==> src/rtl/demux1_7_reg.sv <==
// Registered 1-to-7 demultiplexer: steers a write into one of seven holding
// registers and reports strobes, sticky written flags, a write count and errors.
module demux1_7_reg #(
  parameter int WIDTH = 32
) (
  input  logic             clk,
  input  logic             reset,
  input  logic [2:0]       selector,
  input  logic [WIDTH-1:0] data_in,
  input  logic             wr_en,
  input  logic             clr_flags,
  output logic [WIDTH-1:0] data_0,
  output logic [WIDTH-1:0] data_1,
  output logic [WIDTH-1:0] data_2,
  output logic [WIDTH-1:0] data_3,
  output logic [WIDTH-1:0] data_4,
  output logic [WIDTH-1:0] data_5,
  output logic [WIDTH-1:0] data_6,
  output logic [6:0]       wr_strobe,
  output logic [6:0]       written,
  output logic [7:0]       wr_count,
  output logic             err_sel
);

  logic [WIDTH-1:0] regs [7];
  logic             accept;
  logic             illegal;
  logic [6:0]       dest_onehot;
  logic [6:0]       written_base;
  logic [7:0]       count_base;

  assign accept  = wr_en && (selector != 3'd7);
  assign illegal = wr_en && (selector == 3'd7);

  // Clear is applied before a same-cycle write, so the write builds on zeroed flags.
  always_comb begin
    dest_onehot  = 7'd0;
    written_base = written;
    count_base   = wr_count;
    if (accept) begin
      dest_onehot = 7'd1 << selector;
    end
    if (clr_flags) begin
      written_base = 7'd0;
      count_base   = 8'd0;
    end
  end

  always_ff @(posedge clk) begin
    if (reset) begin
      for (int i = 0; i < 7; i++) begin
        regs[i] <= '0;
      end
      wr_strobe <= 7'd0;
      written   <= 7'd0;
      wr_count  <= 8'd0;
      err_sel   <= 1'b0;
    end else begin
      for (int i = 0; i < 7; i++) begin
        if (accept && (selector == 3'(i))) begin
          regs[i] <= data_in;
        end
      end
      wr_strobe <= dest_onehot;
      err_sel   <= illegal;
      written   <= written_base | dest_onehot;
      if (accept && (count_base != 8'hFF)) begin
        wr_count <= count_base + 8'd1;
      end else begin
        wr_count <= count_base;
      end
    end
  end

  assign data_0 = regs[0];
  assign data_1 = regs[1];
  assign data_2 = regs[2];
  assign data_3 = regs[3];
  assign data_4 = regs[4];
  assign data_5 = regs[5];
  assign data_6 = regs[6];

endmodule

==> config.mk <==
export PLATFORM = asap7
export DESIGN_NAME = demux1_7_reg
export DESIGN_NICKNAME = d
export VERILOG_FILES = /design/src/rtl/demux1_7_reg.sv
export SDC_FILE = /design/constraint.sdc
export NUM_CORES = 1
export LEC_CHECK = 0
export ABC_CLOCK_PERIOD_IN_PS = 320
export BUFFER_PORTS_ARGS = -buffer_cell BUFx2_ASAP7_75t_R
export CORE_MARGIN = 1
export CORE_UTILIZATION = 35
export CORNER = TC
export CTS_CLUSTER_DIAMETER = 50
export CTS_CLUSTER_SIZE = 40
export DETAILED_ROUTE_END_ITERATION = 16
export MAX_ROUTING_LAYER = M5
export SKIP_CTS_REPAIR_TIMING = 1
export SYNTH_ARGS = -nofsm -noshare
export SYNTH_HDL_FRONTEND = slang
export SYNTH_SLANG_ARGS = --single-unit
==> constraint.sdc <==
# times in ps, capacitances in fF
create_clock -name clk -period 320 [get_ports clk]
set_input_delay 16 -clock clk [delete_from_list [all_inputs] [get_ports clk]]
set_output_delay 16 -clock clk [all_outputs]
set_load 5 [all_outputs]
* After elaboration in Yosys (flattened, before gate mapping)
Memory sizes are Yosys's and may differ from the RTL's.
Cells that the tools add are included.
** Operators by class
- Muxes and demuxes :: 34
- $mul :: 0
- Divide/modulo/power cells :: 0
- Bitwise gates (word level) :: 8
- Add/subtract/negate cells :: 1
- Magnitude comparators :: 0
- Reductions and logical operators :: 11
- Shifts and indexed selects :: 1
- Eq/ne operators :: 9
** Operator list (count)
- $mux W32 :: 7
- $mux W1 :: 23
- $mux W8 :: 2
- $mux W7 :: 2
- $eq A3 B3 Y1 const B :: 4
- $logic_and A1 B1 Y1 :: 10
- $add A8 B1 Y8 const B :: 1
- $ne A8 B8 Y1 const B :: 1
- $or A1 B1 Y1 :: 7
- $or A7 B7 Y7 :: 1
- $shl A1 B3 Y7 const A :: 1
- $eq A3 B2 Y1 const B :: 2
- $eq A3 B1 Y1 const B :: 1
- $logic_not A3 Y1 :: 1
- $ne A3 B3 Y1 const B :: 1
** Storage, ports and cells
- Memory bits (read-only) :: 0
- Bits in writable memories :: 224
- Memories kept :: 1
- Register bits :: 23
- Latch bits :: 0
- Bits of input ports :: 39
- Output and inout port bits :: 247
- Logic and storage cells :: 69
** Memories
- regs :: words 7, bits a word 32, read ports 7, clocked after memory_dff 0, write ports 7, RTL line 25 : logic [WIDTH-1:0] regs [7];

* Logic depth before layout (Yosys ltp)
Gate-level depths: netlist (run 1).
- Depth after elaboration :: 7
- Depth in mapped cells :: 7
- Depth with buffers taken out :: 4

* Worst setup path before layout (run 1)
No wires, ideal clock.
- Path type :: reg-to-reg
- From :: register wr_count[1]
- To :: register wr_count[5]
- Buffers on the path :: 0
- Setup time :: 5.7 ps
- Slack :: 78.5 ps
- Arrival time :: 235.8 ps
- Clock period less this slack :: 241.5 ps
- Cell stages (with the launch flop) :: 5
- Required time :: 314.3 ps
- Cell sequence :: DFFHQNx1 -> OR4x2 -> OR5x1 -> OA211x2 -> AO21x2
** Between the ends
- Cells in the longest elaborated chain, start to end :: 4
- Elaborated cells between the ends (all ways) :: 5
- Those cells by class :: add/sub: 1; eq/ne: 1; mux: 2; reduce/logical: 1
** Ends and longest elaborated chain
- from (decl) :: RTL line 21 : output logic [7:0] wr_count,
- from (signal assigned) :: RTL line 68 : wr_count <= count_base + 8'd1;
- from (signal assigned) :: RTL line 70 : wr_count <= count_base;
- $mux W8 (*) :: RTL line 43 : if (clr_flags) begin
- branches (longest 2 deep; another with $add A8 B1 Y8)
- $mux W8 (*) :: RTL line 67 : if (accept && (count_base != 8'hFF)) begin
Every way passes the cells marked *.
A chain may end at the register's enable or synchronous reset.

* Worst setup path in the final report (run 1)
- From :: register wr_count[3]
- To :: output wr_count[3]
No word-level cell between the ends.

==> results of run 1 <==
-- power groups by stage --
stage | clock [mW] | combinational (mW) | sequential [mW]
final | 0.391 | 0.220 | 0.956
after global routing | 0.421 | 0.230 | 0.957
after CTS | 0.401 | 0.189 | 0.956
after detailed placement | 0 | 0.188 | 0.998
after global placement | 0 | 0.188 | 0.998
after floorplan | 0 | 0.128 | 0.997
-- cells in the mapped netlist (5+ instances only) --
library cell | n | area [um2]
INVx1 | 254 | 11.1
DFFHQNx1 | 247 | 72.0
OA211x2 | 132 | 15.4
NAND2x1 | 129 | 11.3
AO22x1 | 96 | 12.6
BUFx2 | 53 | 3.86
NOR2x1 | 14 | 1.22
BUFx3 | 12 | 1.05
AO21x1 | 8 | 0.700
AND3x1 | 6 | 0.525
AND5x1 | 5 | 0.583
OR3x1 | 5 | 0.437
OR4x1 | 5 | 0.510
-- cell type report --
cell class / count / area [um2] / share of cell area
well taps: 144 / 4.20 / 0.0247
clock buffers: 11 / 1.71 / 0.0100
clock inverters: 1 / 0.554 / 0.00325
inverters: 254 / 11.1 / 0.0653
flip-flops and latches: 247 / 72.0 / 0.423
repair buffers: 476 / 35.3 / 0.207
multi-input cells: 419 / 45.4 / 0.266
-- cell families after synthesis --
group	Yosys count	synth area share
simple gates	174	0.117
buf+inv	320	0.121
compound gates	245	0.222
flops	247	0.539
-- worst max-delay path, stage by stage, from the launching register on --
cell and delay (ps):
DFFHQNx1 84, INVx1 26, BUFx2 33
-- registers in the layout (all words and copies together), names as in the netlist --
| signal | flops |
|---|---|
| regs | 224 |
| wr_count | 8 |
| wr_strobe | 7 |
| written | 7 |
| err_sel | 1 |
-- through the flow --
stage / total power [mW] / cell area (um2) / hold WS (ps)
2_1_floorplan: 1.12 / 134 / 23.1
3_3_place_gp: 1.19 / 155 / 50.7
3_5_place_dp: 1.19 / 155 / 50.9
4_1_cts: 1.55 / 157 / -58.9
5_1_grt: 1.61 / 170 / -0.209
6_report: 1.57 / 170 / 1.74
-- worst max-delay path by stage --
| stage | startpoint | to | slack, ps |
|---|---|---|---|
| floorplan | wr_count[1] | wr_count[5] | 78 |
| global placement | wr_en | regs[0][19] | 71 |
| detailed placement | wr_en | regs[0][19] | 64 |
| CTS | wr_count[3] | wr_count[3] | 63 |
| global route | wr_count[3] | wr_count[3] | 53 |
| finish | wr_count[3] | wr_count[3] | 65 |
-- routing by layer --
layer  wire length [um]  global-route usage  vias to the layer above  share of wire
M6                    0                   -                        0              0
M2                 1470               0.214                     5611           0.41
M3                 1610               0.154                      666           0.45
M5                  147              0.0213                        0          0.041
M4                  377              0.0299                      162           0.10
M1                    -                   -                     4004              -
M7                    0                   -                        -              0
==> impl_metrics.toml, run 1 <==
[run_status]
status = "finished clean"

[global_routing]
grt_pass1_vias = 8561
grt_max_degree = 71
gr-total-overflow = 0
grtUsageTotal = 0.111
grt_pass1_wl_mm = 4.98

[sta]
worst_slew_pin_slew_ps = 249
fin_ws_ps = 64.8
clock_skew_ps = 7.32
setup_viol = 0
period_minus_slack_ps = 255
fmax_mhz = 3920
final.setup.tns_ps = 0
rsz0062_at_grt = "no"
finalCritPeriodShare = 0.797
max_slew_margin = 0.222
hold_viol = 0
slew_violations = 0

[min_path]
min_to = "regs[3][6]"
min_path_cells = 5
min_path_type = "input pin to flip-flop"
hp-start = "data_in[6]"

[finish]
final_cell_mix = "BUFx2 (461), INVx1 (253), DFFHQNx1 (247)"
n_antenna_cell = 0
fin_cells = 1552
nets = 1447
fillers = 1880
drive_gt1_frac = 0.449
fin_util = 0.449
final_common_cell = "BUFx2"
syn2layout_area_growth_pct = 27.5

[pwr]
leakagePower_nw = 162
power_density_mw_per_mm2 = 9200
p_sw_uw = 422
ir_worst_vdd_mv = 3.97
internal_power_mw = 1.14
switching_share = 0.269
clockPowerShare = 0.250
combPwrFrac = 0.140
seq_power_share = 0.610

[drt]
remaining_drc_errors = 0
postRouteAntennaNets = 0
routedWlPerCell_um = 2.32
dr_total_vias = 10400
drtIter0Drc = 223
viasPerCell = 6.73
totalWireLength_mm = 3.60
drt-pass1-iter-count = 4

[yosys]
synth.avg_cell_area_um2 = 0.135
ys_types = 25
postSynthCellCount = 986
synth-main-ff-cell = "DFFHQNx1"
synthesis.nets = 1025
synth_warnings = 1
ys_ff_latch = 247
async_flop_share = 0
syn-cell-area_um2 = 134
yosysSeqAreaShare = 0.539

[clock_network]
cts_root_buf = "BUFx4"
cts.path.max_buffers = 3
htree_levels = 1
clkSlewWorstSetupHoldPaths_ps = 41
cts_buffers = 10
clk_latency_ps = 96
cts_tree = "built"
clock_sinks = 247

[place]
dp_slack_ps = 63.7
port_buffers = 285
globalplace.congestion = 0.612
placed_cells = 1364
place_hpwl_mm = 2.34

[die]
start_util = 0.352
die_h_um = 21.5
io_pins = 286
core-area_um2 = 379
die-area_um2 = 464
die_w_um = 21.5
rows = 72

[run]
max_cap_violations = 0

[critical_path]
rr_startpoint = "wr_count[1]"
timing.rr.end = "wr_count[5]"
crit_arrival_ps = 239
critPathLaunchType = "flip-flop"
cp.required_ps = 304
crit_type = "flip-flop to primary output"
endpoint_kind = "primary output"
worstRegToRegCells = 4
rrSetupSlack_ps = 66
crit_fanout = 8
(Power assumes the default switching activity.)
==> run 2: changes to the inputs <==
--- a/config.mk
+++ b/config.mk
@@ -5,7 +5,7 @@
 export SDC_FILE = /design/constraint.sdc
 export NUM_CORES = 1
 export LEC_CHECK = 0
-export ABC_CLOCK_PERIOD_IN_PS = 320
+export ABC_CLOCK_PERIOD_IN_PS = 260
 export BUFFER_PORTS_ARGS = -buffer_cell BUFx2_ASAP7_75t_R
 export CORE_MARGIN = 1
 export CORE_UTILIZATION = 35
==> constraint.sdc (replaced) <==
# times in ps, capacitances in fF
create_clock -name clk -period 260 [get_ports clk]
set_input_delay 13 -clock clk [delete_from_list [all_inputs] [get_ports clk]]
set_output_delay 13 -clock clk [all_outputs]
set_load 5 [all_outputs]
==> impl_metrics.toml, run 2 (same netlist as run 1, synthesis figures left out) <==
[finish]
drive_gt1_frac = 0.457
nets = 1469
top_regs = "regs: 224 flops, wr_count: 8 flops"
fillers = 1894
fin_cells = 1574
final_common_cell = "BUFx2"
top_register = "regs"
n_antenna_cell = 0
largest_reg_flops = 224
final_cell_mix = "BUFx2 (469), INVx1 (253), DFFHQNx1 (247)"
syn2layout_area_growth_pct = 28.9

[pwr]
p_sw_uw = 522
ir_worst_vdd_mv = 4.66
power_density_mw_per_mm2 = 11200
combPwrFrac = 0.142
seq_power_share = 0.608
switching_share = 0.270
clockPowerShare = 0.250
internal_power_mw = 1.41
leakagePower_nw = 165

[critical_path]
endpoint_kind = "primary output"
crit_path_start = "wr_count[3]"
critPathLaunchType = "flip-flop"
worstRegToRegCells = 4
max_stage_delay_ps = 62
cp_cell_sequence = "BUFx3, INVx1, BUFx2"
crit_fanout = 7
crit_type = "flip-flop to primary output"
critPathSlowestCell = "DFFHQNx1"
rr_startpoint = "wr_count[2]"
crit_family = "buffers and inverters"
critPathBufInv = 3
crit_arrival_ps = 229
timing.rr.end = "wr_count[5]"
cp.required_ps = 247
rrSetupSlack_ps = 22

[min_path]
min_path_type = "input pin to flip-flop"
hp-start = "clr_flags"
min_path_cells = 6
min_to = "wr_count[3]"

[die]
rows = 72
die_w_um = 21.5
io_pins = 286
start_util = 0.352
die_h_um = 21.5
die-area_um2 = 464
core-area_um2 = 379

[global_routing]
grt_pass1_wl_mm = 4.99
gr-total-overflow = 0
grt_max_degree = 66
grt_pass1_vias = 8745
grtUsageTotal = 0.111

[clock_network]
cts_root_buf = "BUFx4"
cts.path.max_buffers = 3
clkSlewWorstSetupHoldPaths_ps = 41
clock_sinks = 247
cts_tree = "built"
htree_levels = 1
cts_buffers = 10
clk_latency_ps = 94

[drt]
routedWlPerCell_um = 2.29
drt-pass1-iter-count = 6
totalWireLength_mm = 3.61
dr_total_vias = 10500
remaining_drc_errors = 0
postRouteAntennaNets = 0
drtIter0Drc = 196
viasPerCell = 6.70

[sta]
hold_viol = 0
max_slew_margin = 0.528
rsz0062_at_grt = "no"
setup_viol = 0
slew_violations = 0
period_minus_slack_ps = 242
fmax_mhz = 4130
finalCritPeriodShare = 0.931
clock_skew_ps = 2.89
final.setup.tns_ps = 0
worst_slew_pin_slew_ps = 151

[run]
max_cap_violations = 0

[place]
placed_cells = 1378
port_buffers = 285
place_hpwl_mm = 2.40
globalplace.congestion = 0.614

[run_status]
status = "finished clean"
## run 2: cell count changes in the layout (fill, tap and decap cells not counted), sizes merged
cell	delta
BUF	+22
## run 2: worst max-delay path by stage
stage,end,depth (start not counted)
after global routing,wr_count[3],3
after floorplan,wr_count[5],4
after global placement,wr_count[5],4
final,wr_count[3],3
after detailed placement,regs[2][20],6
after CTS,wr_count[3],3
## run 2: final cells by class
type / instances / area, um2 / share of cell area
multi-input cells: 419 / 45.4 / 0.264
repair buffers: 498 / 37.2 / 0.216
clock inverters: 1 / 0.554 / 0.00322
flip-flops and latches: 247 / 72.0 / 0.418
clock buffers: 11 / 1.71 / 0.00991
well taps: 144 / 4.20 / 0.0244
inverters: 254 / 11.1 / 0.0646
## run 2: worst min-delay path, delay by kind of cell
kind                   cells  cell delay [ps]
AO/OA/AOI/OAI              1                7
buffers and inverters      3               46
AND/OR/NAND/NOR            2               50
## run 2: power by group through the flow
stage               clock network [mW]  logic [mW]  registers [mW]
finish                           0.483       0.275            1.18
detailed placement                   0       0.235            1.23
global route                     0.515       0.288            1.18
CTS                              0.490       0.236            1.18
global placement                     0       0.234            1.23
floorplan                            0       0.157            1.23
## run 2: through the flow
step / worst slack, ps / instance area [um2] / total power [mW] / hold slack (ps) / util
6_report: 18.1 / 172 / 1.93 / 4.55 / 0.454
3_5_place_dp: 25.2 / 157 / 1.46 / 48.1 / 0.413
4_1_cts: 14.5 / 159 / 1.90 / -58.5 / 0.419
2_1_floorplan: 18.5 / 134 / 1.38 / 20.1 / -
5_1_grt: 8.01 / 172 / 1.98 / 1.75 / 0.454
3_3_place_gp: 27.4 / 157 / 1.46 / 48.1 / 0.413
## run 2: layer usage
metal  vias up  GRT usage  routed length (um)
M7           -          -                   0
M6           0          -                   0
M5           0     0.0223                 157
M4         157     0.0284                 349
M3         642      0.153                1590
M2        5698      0.215                1510
M1        4048          -                   -
